===== config.mk =====
export PLATFORM = ihp-sg13g2
export DESIGN_NAME = serial_add_ctrl
export DESIGN_NICKNAME = d
export VERILOG_FILES = /design/src/rtl/serial_add_ctrl.sv
export SDC_FILE = /design/constraint.sdc
export NUM_CORES = 1
export LEC_CHECK = 0
export BUFFER_PORTS_ARGS = -buffer_cell sg13g2_buf_1
export CAP_MARGIN = 20
export CORE_MARGIN = 20
export CORE_UTILIZATION = 60
export DETAILED_ROUTE_END_ITERATION = 7
export GPL_TIMING_DRIVEN = 0
export MAX_ROUTING_LAYER = Metal4
export PLACE_DENSITY = 0.95
export SLEW_MARGIN = 20
export SYNTH_ARGS = -nofsm -noshare
export SYNTH_HDL_FRONTEND = slang
export SYNTH_SLANG_ARGS = --single-unit

===== constraint.sdc =====
create_clock -name CLK -period 2.55 [get_ports CLK]
set_clock_uncertainty 0.15 [all_clocks]
set_input_delay 0 -clock CLK [delete_from_list [all_inputs] [get_ports CLK]]
set_output_delay 0 -clock CLK [all_outputs]
set_load 0.01 [all_outputs]

===== src/rtl/serial_add_ctrl.sv =====
// Purpose : bit-serial adder, one Full_Adder reused LSB first to form A+B+CARRY_IN.
// Latency : START accepted at edge k -> DONE high after edge k+WIDTH, next START at edge k+WIDTH+2.
// Backpr. : none; START is ignored while BUSY, so the requester must hold or retry it.
//
// Ports:
//   CLK, RST_N         clock, asynchronous active-low reset
//   START, A, B,       request plus operands/carry, captured only on acceptance in IDLE
//   CARRY_IN
//   BUSY, DONE         high in RUN/FIN; one-cycle pulse in FIN
//   SUM, CARRY_OUT     registered result, held until the next completion

module Full_Adder (
  input  logic X,
  input  logic Y,
  input  logic CARRY_IN,
  output logic SUM,
  output logic CARRY_OUT
);
  assign SUM       = X ^ Y ^ CARRY_IN;
  assign CARRY_OUT = (X & Y) | (CARRY_IN & (X ^ Y));
endmodule

module serial_add_ctrl #(
  parameter int WIDTH = 8
) (
  input  logic             CLK,
  input  logic             RST_N,
  input  logic             START,
  input  logic [WIDTH-1:0] A,
  input  logic [WIDTH-1:0] B,
  input  logic             CARRY_IN,
  output logic             BUSY,
  output logic             DONE,
  output logic [WIDTH-1:0] SUM,
  output logic             CARRY_OUT
);

  // One extra bit so the post-increment on the final bit (value WIDTH) never wraps.
  localparam int             CW   = $clog2(WIDTH) + 1;
  localparam logic [CW-1:0]  LAST = CW'(WIDTH - 1);

  typedef enum logic [1:0] {
    IDLE = 2'd0,
    RUN  = 2'd1,
    FIN  = 2'd2
  } state_t;

  state_t           state_q, state_d;
  logic [CW-1:0]    cnt_q,   cnt_d;
  logic [WIDTH-1:0] a_q,     a_d;
  logic [WIDTH-1:0] b_q,     b_d;
  logic             c_q,     c_d;
  logic [WIDTH-1:0] res_q,   res_d;
  logic [WIDTH-1:0] sum_q,   sum_d;
  logic             co_q,    co_d;

  logic             fa_sum;
  logic             fa_co;
  logic [WIDTH-1:0] res_shift;

  // The single adder cell always looks at the current LSB of each operand register.
  Full_Adder u_fa (
    .X         (a_q[0]),
    .Y         (b_q[0]),
    .CARRY_IN  (c_q),
    .SUM       (fa_sum),
    .CARRY_OUT (fa_co)
  );

  // Result register fills from the MSB side; after WIDTH shifts bit 0 holds the LSB sum.
  generate
    if (WIDTH > 1) begin : g_shift
      assign res_shift = {fa_sum, res_q[WIDTH-1:1]};
    end else begin : g_bit
      assign res_shift = fa_sum;
    end
  endgenerate

  always_comb begin
    state_d = state_q;
    cnt_d   = cnt_q;
    a_d     = a_q;
    b_d     = b_q;
    c_d     = c_q;
    res_d   = res_q;
    sum_d   = sum_q;
    co_d    = co_q;
    case (state_q)
      IDLE: begin
        if (START) begin
          a_d     = A;
          b_d     = B;
          c_d     = CARRY_IN;
          cnt_d   = '0;
          state_d = RUN;
        end
      end
      RUN: begin
        a_d   = a_q >> 1;
        b_d   = b_q >> 1;
        c_d   = fa_co;
        res_d = res_shift;
        cnt_d = cnt_q + CW'(1);
        // Output registers only move on the last bit, so SUM stays stable during RUN.
        if (cnt_q == LAST) begin
          sum_d   = res_shift;
          co_d    = fa_co;
          state_d = FIN;
        end
      end
      FIN: begin
        state_d = IDLE;
      end
      default: begin
        state_d = IDLE;
      end
    endcase
  end

  always_ff @(posedge CLK or negedge RST_N) begin
    if (!RST_N) begin
      state_q <= IDLE;
      cnt_q   <= '0;
      a_q     <= '0;
      b_q     <= '0;
      c_q     <= 1'b0;
      res_q   <= '0;
      sum_q   <= '0;
      co_q    <= 1'b0;
    end else begin
      state_q <= state_d;
      cnt_q   <= cnt_d;
      a_q     <= a_d;
      b_q     <= b_d;
      c_q     <= c_d;
      res_q   <= res_d;
      sum_q   <= sum_d;
      co_q    <= co_d;
    end
  end

  assign BUSY      = (state_q != IDLE);
  assign DONE      = (state_q == FIN);
  assign SUM       = sum_q;
  assign CARRY_OUT = co_q;

endmodule

### Word-level counts from Yosys, hierarchy flattened

Cells that the tools add are included.

* register bits after elaboration: 40
* word-level logic and storage cells: 36

* add/subtract/negate cells: 1
* eq/ne operators: 5
* mux-type cells: 11
* bitwise logic cells: 5
* reductions and logical operators: 6

Operators with widths (number)
* one-hot mux 8 bit (2 select lines): 2
* 2-to-1 mux 8 bit: 2
* one-hot mux 4 bit (2 select lines): 1
* AND reduction 2 bit: 3
* adder 4 x 1 -> 4 bit (second input constant): 1
* equality test 4 x 3 -> 1 bit (second input constant): 1
* 2-to-1 mux 2 bit: 2
* 2-to-1 mux 4 bit: 1
* inequality test 2 bit (second input constant): 2
* one-hot mux 2 bit (2 select lines): 1
* nonzero test 2 bit: 2
* bitwise AND 1 bit: 2
* equality test 2 x 1 -> 1 bit (second input constant): 1
* equality test 2 bit (second input constant): 1
* logical NOT 2 bit: 1
* one-hot mux 1 bit (2 select lines): 1
* XOR 1 bit: 2
* 2-to-1 mux 1 bit: 1
* OR 1 bit: 1

### Depth between registers and ports, before layout

Gate-level depths: netlist (run 1).

* depth in word-level cells: 4
* gate-level depth with buffers: 5
* mapped depth without buffers: 3

### Cells and area by module

From an unflattened synthesis (run 1), not the netlist that was laid out.

* cell total of the unflattened synthesis: 133
* area total of the unflattened synthesis: 3276.8 µm²

Modules (own cells, without submodules)
* serial_add_ctrl: instances 1, cells each 128, area an instance 3224.2 µm², seq. area each 1910.6 µm²
* Full_Adder: instances 1, cells each 5, area an instance 52.6 µm², seq. area each 0.0 µm²

### Worst setup path after synthesis (run 1)

Ideal clock, no wire load.

* path type: flip-flop to flip-flop
* start point: reg cnt_q[0]
* end point: reg sum_q[7], in the netlist SUM[7]
* library setup time: 0.122 ns
* arrival time: 0.759 ns
* slack: 1.519 ns
* cell stages (with the launch flop): 5
* clock period less this slack: 1.031 ns
* cell sequence: dfrbpq_1 -> nand3_1 -> nor3_2 -> buf_8 -> mux2_1

* longest elaborated chain between the ends: 2

Ends and longest elaborated chain
* start: declaration: line 49 `logic [CW-1:0] cnt_q, cnt_d;`
* start signal: assignment: line 132 `cnt_q <= cnt_d;`
* equality test 4 x 3 -> 1 bit: line 105 `if (cnt_q == LAST) begin`
* AND reduction 2 bit (no source line)
* end signal: assignment: line 137 `sum_q <= sum_d;`
* end: declaration: line 54 `logic [WIDTH-1:0] sum_q, sum_d;`

No other way between the ends.
A chain may end at the register's enable or synchronous reset.

### Worst setup path after layout (run 1)

* start point: reg cnt_q[0]
* end point: reg sum_q[5], in the netlist SUM[5]

Same word-level chain as after synthesis.

==> results of run 1 <==
## routing by layer
metal   GRT usage  vias to the layer above  wire length [um]
Metal4          0                        0               109
Metal1          -                      648                 -
Metal5          -                        -                 0
Metal2      0.189                      594              3480
Metal3     0.0973                       19              2380
## critical path, delay by kind of cell, from the launching register on
kind | cells | cell delay (ns)
flip-flops | 1 | 0.24
multiplexers | 1 | 0.22
AND/OR/NAND/NOR | 2 | 0.37
buffers and inverters | 2 | 0.33
## synthesized netlist by cell type (all sizes together)
| library cell | number | area share |
|---|---|---|
| mux2 | 46 | 0.26 |
| dfrbpq | 39 | 0.59 |
| o21ai | 8 | 0.022 |
| buf | 6 | 0.033 |
| inv | 4 | 0.0067 |
| nand2 | 4 | 0.0090 |
| nor2 | 4 | 0.010 |
| or2 | 4 | 0.011 |
| nor2b | 3 | 0.0084 |
| nand3 | 2 | 0.0056 |
| nor3 | 2 | 0.0078 |
| xnor2 | 2 | 0.0090 |
| a21o | 1 | 0.0039 |
| a21oi | 1 | 0.0028 |
| a221oi | 1 | 0.0045 |
| a22oi | 1 | 0.0034 |
| and2 | 1 | 0.0028 |
| nand2b | 1 | 0.0028 |
| nand3b | 1 | 0.0039 |
| nor4 | 1 | 0.0034 |
## worst max-delay path by stage
stage                               from                 end  slack, ns
floorplan           cnt_q[0]$_DFFE_PN0P_  SUM[7]$_DFFE_PN0P_       1.52
global placement                   RST_N  a_q[1]$_DFFE_PN0P_       1.28
detailed placement  cnt_q[0]$_DFFE_PN0P_  SUM[5]$_DFFE_PN0P_       1.15
CTS                 cnt_q[0]$_DFFE_PN0P_  SUM[5]$_DFFE_PN0P_       1.13
global route        cnt_q[0]$_DFFE_PN0P_  SUM[5]$_DFFE_PN0P_       1.05
finish              cnt_q[0]$_DFFE_PN0P_  SUM[5]$_DFFE_PN0P_       1.12
## through the flow
step | setup slack, ns | area, um2 | utilization | cells
floorplan | 1.52 | 3240 | - | 132
global placement | 1.28 | 3450 | 0.696 | 162
detailed placement | 1.15 | 3540 | 0.713 | 174
CTS | 1.13 | 4050 | 0.817 | 207
global route | 1.05 | 4050 | 0.817 | 207
finish | 1.12 | 4050 | 0.817 | 207
## cells in the final DEF (no fill, tap or decap), drive strengths merged
cell type	synthesis	layout
buf	6	57
a21o	1	1
dfrbpq	39	39
o21ai	8	8
nand3	2	2
nor2b	3	3
nand2	4	4
nor4	1	1
nand3b	1	1
nor2	4	4
mux2	46	46
nand2b	1	1
inv	4	5
or2	4	4
dlygate4sd3	0	23
a21oi	1	1
nor3	2	2
a221oi	1	1
xnor2	2	2
a22oi	1	1
and2	1	1
## kinds of logic after synthesis
family | after synthesis
compound gates | 12
simple gates | 23
mux | 46
flops | 39
buf+inv | 10
xor+xnor | 2
## final cells by class
| type | count | area share |
|---|---|---|
| clock buffers | 9 | 0.0322 |
| repair buffers | 65 | 0.168 |
| multi-input cells | 83 | 0.295 |
| clock inverters | 1 | 0.00134 |
| inverters | 4 | 0.00537 |
| plain buffers | 6 | 0.0264 |
| flip-flops and latches | 39 | 0.471 |
## power by group
part           switching [mW]  internal (mW)
logic                   0.307          0.513
registers               0.128           1.23
clock network           0.132          0.130
## sequential cells by signal (all words and copies together) (netlist names)
signal	cells
a_q	8
b_q	8
state_q	2
CARRY_OUT	1
SUM	8
res_q	7
cnt_q	4
c_q	1
## repair_timing
action                                 4_1_cts  5_1_grt
resized for setup                            0        0
endpoints found under the hold margin       22        0
hold buffers                                23        0
==> flow_metrics.py, run 1 <==
metrics = {
    "floorplanning": {
        "tapCellCount": 0,
        "num_io_pins": 31,
        "num_rows": 18,
        "die_area_um2": 12900,
        "fp.dieW_um": 113,
        "die_h_um": 113,
        "coreArea_um2": 4960,
        "start_util": 0.652,
    },
    "run": {
        "drv_cap": 0,
    },
    "clock_tree": {
        "clk_latency_ns": 0.22,
        "cts_root_buffer": "buf_4",
        "clock-sinks": 39,
        "numCtsBuffers": 9,
        "postCtsSetupBuffers": 0,
        "cts_tree": "built",
        "htree_levels": 3,
        "clock_path_buffers": 2,
        "clk_pin_slew_worst_paths_ns": 0.04,
    },
    "setup_path": {
        "rr_worst_depth": 5,
        "crit_fanout": 8,
        "cp-end-kind": "register",
        "cpMaxStageDelayCell": "dfrbpq_1",
        "worstPathArrival_ns": 1.38,
        "crit_path_start_kind": "register",
        "reg2reg_from": "cnt_q[0]$_DFFE_PN0P_",
        "max_stage_delay_ns": 0.24,
        "critical_path_class": "reg -> reg",
        "path_cells": "nand3_1, nor3_2, buf_8, buf_1, mux2_1",
        "reg2reg_to": "SUM[5]$_DFFE_PN0P_",
        "r2r_slack_ns": 1.12,
        "cp.required_ns": 2.50,
    },
    "sta": {
        "setup_viol": 0,
        "period_minus_slack_ns": 1.43,
        "max_freq_mhz": 699,
        "tightest_slew_ns": 0.243,
        "hold_viol_final": 0,
        "period_share": 0.561,
        "slew_headroom": 0.903,
        "rsz0062_at_grt": "no",
        "hold_slack_ns": 0.169,
        "finalSetupTns_ns": 0,
        "slew_violations": 0,
        "drv_fanout": 0,
    },
    "yosys": {
        "syn_area_um2": 3240,
        "synth-simple-area-share": 0.0650,
        "synth_xor_area_frac": 0.00897,
        "synth_comb_area_leader": "multiplexers",
        "yosys_warnings": 1,
        "synth_seq_cells": 39,
        "seq_area_frac_synth": 0.590,
        "synthCells": 132,
        "postSynthNetCount": 152,
        "muxShareOfSynthArea": 0.259,
        "synth_compound_area_frac": 0.0370,
        "ys_types": 25,
        "avgSynthCellArea_um2": 24.5,
    },
    "global_routing": {
        "grt_pass1_vias": 1374,
        "grt_use_total": 0.0955,
        "grt_antenna_before_repair": 0,
        "grt_pass1_wl_um": 9400,
        "grt_overflow": 0,
        "grt_max_degree": 9,
    },
    "power": {
        "p_leak_nw": 96.8,
        "power_density_nw_per_um2": 602,
        "power_mw": 2.44,
        "peakVddDrop_mv": 2.94,
    },
    "routing": {
        "wirelength_um": 5960,
        "wl_per_cell_um": 28.8,
        "viasPerCell": 6.09,
        "ant_nets": 0,
        "drt_iter0_markers": 83,
        "drt_first_pass_iters": 4,
        "drc_errors": 0,
        "vias": 1261,
    },
    "placed_design": {
        "place.gp.congestion": 0.625,
        "portBuffers": 30,
        "place_hpwl_um": 4090,
    },
    "final_layout": {
        "multiInputGateArea_um2": 1200,
        "regArea_um2": 1910,
        "nets": 228,
        "drive_gt1_frac": 0.0870,
        "final.fill_count": 152,
        "syn_to_final_growth_pct": 25.2,
        "antenna_cells": 0,
    },
    "min_path": {
        "min_from": "SUM[2]$_DFFE_PN0P_",
        "hold_path_depth": 1,
        "hold-path-endpoint": "SUM[2]$_DFFE_PN0P_",
        "hold_path.class": "reg -> reg",
    },
    "outcome": {
        "outcome": "finished clean",
    },
}
Power figures use the tool's default switching activity.
==> run 2, diff against run 1 <==
--- a/config.mk
+++ b/config.mk
@@ -8,11 +8,11 @@
 export BUFFER_PORTS_ARGS = -buffer_cell sg13g2_buf_1
 export CAP_MARGIN = 20
 export CORE_MARGIN = 20
-export CORE_UTILIZATION = 60
+export CORE_UTILIZATION = 50
 export DETAILED_ROUTE_END_ITERATION = 7
 export GPL_TIMING_DRIVEN = 0
 export MAX_ROUTING_LAYER = Metal4
-export PLACE_DENSITY = 0.95
+export PLACE_DENSITY = 0.86
 export SLEW_MARGIN = 20
 export SYNTH_ARGS = -nofsm -noshare
 export SYNTH_HDL_FRONTEND = slang
==> constraint.sdc (replaced) <==
create_clock -name CLK -period 1.3 [get_ports CLK]
set_clock_uncertainty 0.15 [all_clocks]
set_input_delay 0 -clock CLK [delete_from_list [all_inputs] [get_ports CLK]]
set_output_delay 0 -clock CLK [all_outputs]
set_load 0.01 [all_outputs]
==> flow_metrics.py, run 2 (synthesized netlist as in run 1, its figures left out) <==
metrics = {
    "power": {
        "p_leak_nw": 160,
        "p_sw_frac": 0.227,
        "intPower_mw": 3.68,
        "switchingPower_mw": 1.08,
        "power_mw": 4.76,
        "power_density_nw_per_um2": 1180,
        "pwr-share-clk": 0.107,
        "seqPwrFrac": 0.559,
        "peakVddDrop_mv": 5.70,
        "p_comb_frac": 0.334,
    },
    "floorplanning": {
        "die_area_um2": 14500,
        "tapCellCount": 0,
        "fp.dieW_um": 120,
        "start_util": 0.534,
        "num_rows": 20,
        "coreArea_um2": 6060,
        "die_h_um": 120,
        "num_io_pins": 31,
    },
    "placed_design": {
        "place_hpwl_um": 4130,
        "placed_area_um2": 3530,
        "portBuffers": 30,
        "place.gp.congestion": 0.621,
    },
    "clock_tree": {
        "cts_root_buffer": "buf_4",
        "clock_path_buffers": 2,
        "clk_latency_ns": 0.22,
        "htree_levels": 3,
        "numCtsBuffers": 9,
        "cts_tree": "built",
        "clk_pin_slew_worst_paths_ns": 0.04,
        "clock-sinks": 39,
    },
    "setup_path": {
        "cpMaxStageDelayCell": "dfrbpq_1",
        "r2r_slack_ns": 0.06,
        "worstPathArrival_ns": 1.20,
        "path_cells": "nand3_1, nor3_2, buf_8, buf_2, mux2_1",
        "cp-end-kind": "register",
        "cp.required_ns": 1.25,
        "critPathTopFamily": "simple AND/OR/NAND/NOR gates",
        "path_buf_inv": 2,
        "critical_path_class": "reg -> reg",
        "crit_fanout": 8,
        "reg2reg_from": "cnt_q[0]$_DFFE_PN0P_",
        "max_stage_delay_ns": 0.23,
        "reg2reg_to": "SUM[2]$_DFFE_PN0P_",
        "rr_worst_depth": 5,
        "crit_path_start_kind": "register",
    },
    "final_layout": {
        "drive_gt1_frac": 0.117,
        "stdcell_area_um2": 4030,
        "nets": 227,
        "antenna_cells": 0,
        "syn_to_final_growth_pct": 24.6,
        "regArea_um2": 1910,
        "final.fill_count": 264,
        "layout_commonest_cell": "mux2_1",
        "final_cell_mix": "44 x mux2_1, 41 x buf_1, 38 x dfrbpq_1",
        "multiInputGateArea_um2": 1200,
    },
    "routing": {
        "drt_iter0_markers": 54,
        "ant_nets": 0,
        "drt_first_pass_iters": 4,
        "wirelength_um": 5470,
        "viasPerCell": 5.85,
        "drc_errors": 0,
        "vias": 1205,
        "wl_per_cell_um": 26.6,
    },
    "sta": {
        "slew_headroom": 0.909,
        "tightest_slew_ns": 0.229,
        "hold_slack_ns": 0.150,
        "period_share": 0.954,
        "period_minus_slack_ns": 1.24,
        "finalSetupTns_ns": 0,
        "hold_viol_final": 0,
        "max_freq_mhz": 806,
        "slew_violations": 0,
        "drv_fanout": 0,
        "setup_viol": 0,
    },
    "run": {
        "drv_cap": 0,
    },
    "global_routing": {
        "grt_pass1_vias": 1316,
        "grt_antenna_before_repair": 0,
        "grt_pass1_wl_um": 8760,
        "grt_max_degree": 9,
        "grt_use_total": 0.0779,
        "grt_overflow": 0,
    },
    "min_path": {
        "hold-path-endpoint": "b_q[7]$_DFFE_PN0P_",
        "min_from": "b_q[7]$_DFFE_PN0P_",
        "hold_path_depth": 2,
        "hold_path.class": "reg -> reg",
    },
    "outcome": {
        "outcome": "finished clean",
    },
}
## run 2: changes by cell type in the layout (fill, tap and decap cells not counted), sizes merged
cell,previous run,this run
dlygate4sd3,23,20
buf,57,59
## run 2: per-stage QoR
step            util  worst slack [ns]  instances
6_report       0.666            0.0593        206
5_1_grt        0.666          -0.00192        206
4_1_cts        0.661           0.00181        203
3_5_place_dp   0.583           -0.0670        173
3_3_place_gp   0.570            0.0239        162
2_1_floorplan      -             0.269        132
## run 2: how the worst max path moves through the flow
stage | cells after the start | from | slack [ns] | to
6_report | 5 | cnt_q[0]$_DFFE_PN0P_ | 0.06 | SUM[2]$_DFFE_PN0P_
3_5_place_dp | 5 | state_q[0]$_DFFE_PN0P_ | -0.07 | SUM[4]$_DFFE_PN0P_
4_1_cts | 5 | state_q[0]$_DFFE_PN0P_ | 0.002 | SUM[4]$_DFFE_PN0P_
2_1_floorplan | 4 | cnt_q[0]$_DFFE_PN0P_ | 0.27 | SUM[7]$_DFFE_PN0P_
3_3_place_gp | 1 | RST_N | 0.02 | b_q[1]$_DFFE_PN0P_
5_1_grt | 5 | cnt_q[0]$_DFFE_PN0P_ | -0.002 | SUM[4]$_DFFE_PN0P_
## run 2: repair_timing
| action | 4_1_cts | 5_1_grt |
|---|---|---|
| gates cloned | 0 | 0 |
| gates resized for setup | 4 | 2 |
| hold buffers | 20 | 0 |
| setup buffers | 0 | 3 |
| setup endpoints to repair | 21 | 17 |
| pin swaps | 0 | 2 |
| hold endpoints to repair | 20 | 0 |
## run 2: routing by layer
| layer | up-vias | wire, um | track usage |
|---|---|---|---|
| Metal5 | - | 0 | - |
| Metal1 | 646 | - | - |
| Metal2 | 545 | 3180 | 0.155 |
| Metal3 | 14 | 2220 | 0.0768 |
| Metal4 | 0 | 74 | 0.00167 |
## run 2: power groups by stage
stage / clock [mW] / combinational (mW) / sequential [mW]
after floorplan: 0 / 1.19 / 2.63
after global placement: 0 / 1.44 / 2.64
after detailed placement: 0 / 1.54 / 2.68
after CTS: 0.522 / 1.60 / 2.66
after global routing: 0.568 / 1.71 / 2.71
final: 0.512 / 1.59 / 2.66
## run 2: worst min-delay path, cell delays in order (launching register included)
cell and delay, ns:
dfrbpq_1 0.18, o21ai_1 0.05, o21ai_1 0.04
## run 2: final cells by class
type,count,area share
Multi-Input combinational cell,83,0.298
Timing Repair Buffer,64,0.162
Inverter,4,0.00540
Clock inverter,1,0.00135
Buffer,6,0.0265
Clock buffer,9,0.0324
Sequential cell,39,0.474
==> run 3, diff against run 2 <==
--- a/config.mk
+++ b/config.mk
@@ -5,8 +5,8 @@
 export SDC_FILE = /design/constraint.sdc
 export NUM_CORES = 1
 export LEC_CHECK = 0
+export ABC_AREA = 1
 export BUFFER_PORTS_ARGS = -buffer_cell sg13g2_buf_1
-export CAP_MARGIN = 20
 export CORE_MARGIN = 20
 export CORE_UTILIZATION = 50
 export DETAILED_ROUTE_END_ITERATION = 7
==> flow_metrics.py, run 3 <==
metrics = {
    "outcome": {
        "outcome": "finished clean",
    },
    "yosys": {
        "synth_top_cell_area_share": 0.599,
        "ys_types": 16,
        "postSynthNetCount": 216,
        "avgSynthCellArea_um2": 16.3,
        "synth_top_cell_by_area": "dfrbpq_1",
        "syn_area_um2": 3190,
        "synth_most_common_cell": "nand2_1",
        "ys_top_cells_by_count": "46 x nand2_1, 39 x dfrbpq_1, 34 x o21ai_1",
        "synthCells": 196,
        "seq_area_frac_synth": 0.599,
        "synth_seq_cells": 39,
        "synth_top_cells_by_area": "dfrbpq_1 60%, nand2_1 10%, o21ai_1 9.7%, a21oi_1 5.1%, nor2_1 4.1%",
        "synth_ff_type": "dfrbpq_1",
        "yosys_warnings": 1,
    },
    "placed_design": {
        "place.gp.congestion": 0.627,
        "place_hpwl_um": 4290,
        "dpl.cell_count": 241,
        "portBuffers": 30,
    },
    "floorplanning": {
        "die_h_um": 120,
        "num_rows": 20,
        "tapCellCount": 0,
        "num_io_pins": 31,
        "die_area_um2": 14400,
        "fp.dieW_um": 120,
        "start_util": 0.530,
        "coreArea_um2": 6020,
    },
    "setup_path": {
        "path_buf_inv": 2,
        "worstPathArrival_ns": 1.17,
        "crit_path_start_kind": "register",
        "reg2reg_to": "b_q[0]$_DFFE_PN0P_",
        "critPathTopFamily": "buffers and inverters",
        "max_stage_delay_ns": 0.39,
        "reg2reg_from": "state_q[0]$_DFFE_PN0P_",
        "crit_fanout": 5,
        "rr_worst_depth": 5,
        "cp-end-kind": "register",
        "cp-endpoint": "b_q[0]$_DFFE_PN0P_",
        "critical_path_class": "reg -> reg",
        "path_cells": "nand2_2, buf_2, o21ai_1, dlygate4sd3_1, a21oi_1",
        "cp.required_ns": 1.25,
        "cpMaxStageDelayCell": "dlygate4sd3_1",
        "critical_path_cell_count": 5,
        "crit_path_start": "state_q[0]$_DFFE_PN0P_",
        "r2r_slack_ns": 0.09,
    },
    "final_layout": {
        "antenna_cells": 0,
        "postLayoutCoreUtil": 0.662,
        "regArea_um2": 1910,
        "drive_gt1_frac": 0.107,
        "multiInputGateArea_um2": 1090,
        "syn_to_final_growth_pct": 25.0,
        "layout_commonest_cell": "nand2_1",
        "stdcell_count": 272,
        "final.fill_count": 285,
        "nets": 293,
        "final_cell_mix": "46 x nand2_1, 43 x buf_1, 39 x dfrbpq_1",
    },
    "sta": {
        "setup_viol": 0,
        "period_share": 0.933,
        "drv_fanout": 0,
        "max_freq_mhz": 824,
        "rsz0062_at_grt": "no",
        "slew_violations": 0,
        "slew_headroom": 0.908,
        "tightest_slew_ns": 0.232,
        "period_minus_slack_ns": 1.21,
        "hold_viol_final": 0,
    },
    "routing": {
        "wl_metal3_um": 2500,
        "metal4WireLength_um": 123,
        "drc_errors": 0,
        "viasPerCell": 5.49,
        "drt_first_pass_iters": 4,
        "ant_nets": 0,
        "drt_iter0_markers": 59,
        "wl_metal2_um": 3080,
        "wl_per_cell_um": 21.0,
        "wirelength_um": 5710,
        "vias": 1493,
    },
    "clock_tree": {
        "clock_path_buffers": 2,
        "htree_levels": 3,
        "cts_root_buffer": "buf_4",
        "clk_pin_slew_worst_paths_ns": 0.04,
        "clock-sinks": 39,
        "cts_tree": "built",
        "clk_latency_ns": 0.22,
        "numCtsBuffers": 9,
    },
    "power": {
        "power_mw": 4.25,
        "power_density_nw_per_um2": 1070,
        "p_leak_nw": 155,
        "peakVddDrop_mv": 17.4,
    },
    "global_routing": {
        "grt_overflow": 0,
        "grt_use_total": 0.0833,
        "grt_pass1_wl_um": 9370,
        "grt_max_degree": 9,
        "grt_pass1_vias": 1590,
        "grt_antenna_before_repair": 0,
    },
    "run": {
        "drv_cap": 0,
    },
    "min_path": {
        "hold_path.class": "in -> async",
    },
}
==> run 3: how the worst min path moves through the flow <==
stage | start | to | slack, ns | cells after the start
after detailed placement | B[7] | b_q[7]$_DFFE_PN0P_ | 0.03 | 3
after global placement | A[7] | a_q[7]$_DFFE_PN0P_ | 0.01 | 3
after floorplan | RST_N | CARRY_OUT$_DFFE_PN0P_ | -0.05 | 0
final | RST_N | res_q[7]$_DFFE_PN0P_ | 0.01 | 2
after CTS | RST_N | res_q[7]$_DFFE_PN0P_ | 0.01 | 2
after global routing | RST_N | res_q[4]$_DFFE_PN0P_ | 0.007 | 2
==> run 3: logic make-up (layout without fill, tap and decap cells) <==
| group | after synthesis | in the layout | share of synthesized area |
|---|---|---|---|
| AOI/OAI and AO/OA | 52 | 52 | 0.148 |
| xor gates and xnor gates | 1 | 1 | 0.00455 |
| and+or+nand+nor | 77 | 77 | 0.188 |
| buffers and inverters | 27 | 103 | 0.0603 |
| DFF | 39 | 39 | 0.599 |
==> run 3: cell type report <==
class	count	share of cell area
clock inverters	1	0.00137
plain buffers	7	0.0182
flip-flops and latches	39	0.479
multi-input cells	130	0.273
repair buffers	66	0.166
inverters	20	0.0300
clock buffers	9	0.0328
==> run 3: layer usage <==
metal / global-route usage / up-vias / part of all wire
Metal3: 0.0905 / 25 / 0.44
Metal2: 0.156 / 655 / 0.54
Metal1: - / 813 / -
Metal4: 0.00101 / 0 / 0.022
Metal5: - / - / 0
==> run 3: worst register-to-register path: cells and delay by family, from the launching register on <==
family	cells	stage delay, ns
simple gates	1	0.12
compound gates	2	0.09
flops	1	0.23
buf+inv	2	0.51
==> run 3: repair_timing <==
item / 4_1_cts / 5_1_grt
resized for setup: 3 / 2
pin swaps: 1 / 1
endpoints found under the hold margin: 17 / 0
endpoints found under the setup margin: 13 / 11
setup buffers: 1 / 1
hold buffers: 19 / 0
==> run 3: stage by stage <==
| step | setup WS, ns | setup TNS, ns | instance area [um2] | hold WS (ns) |
|---|---|---|---|---|
| after floorplan | 0.377 | 0 | 3190 | -0.0530 |
| after global placement | -0.0314 | -0.995 | 3410 | 0.00995 |
| after detailed placement | -0.103 | -0.617 | 3520 | 0.0258 |
| after CTS | 0.0307 | 0 | 3980 | 0.0107 |
| after global routing | 0.0283 | 0 | 3990 | 0.00667 |
| final | 0.0870 | 0 | 3990 | 0.0102 |
==> run 3: where the power goes <==
part           internal, mW  switching [mW]
Sequential             2.36           0.191
Clock                 0.256           0.254
Combinational         0.498           0.689
Total                  3.12            1.13
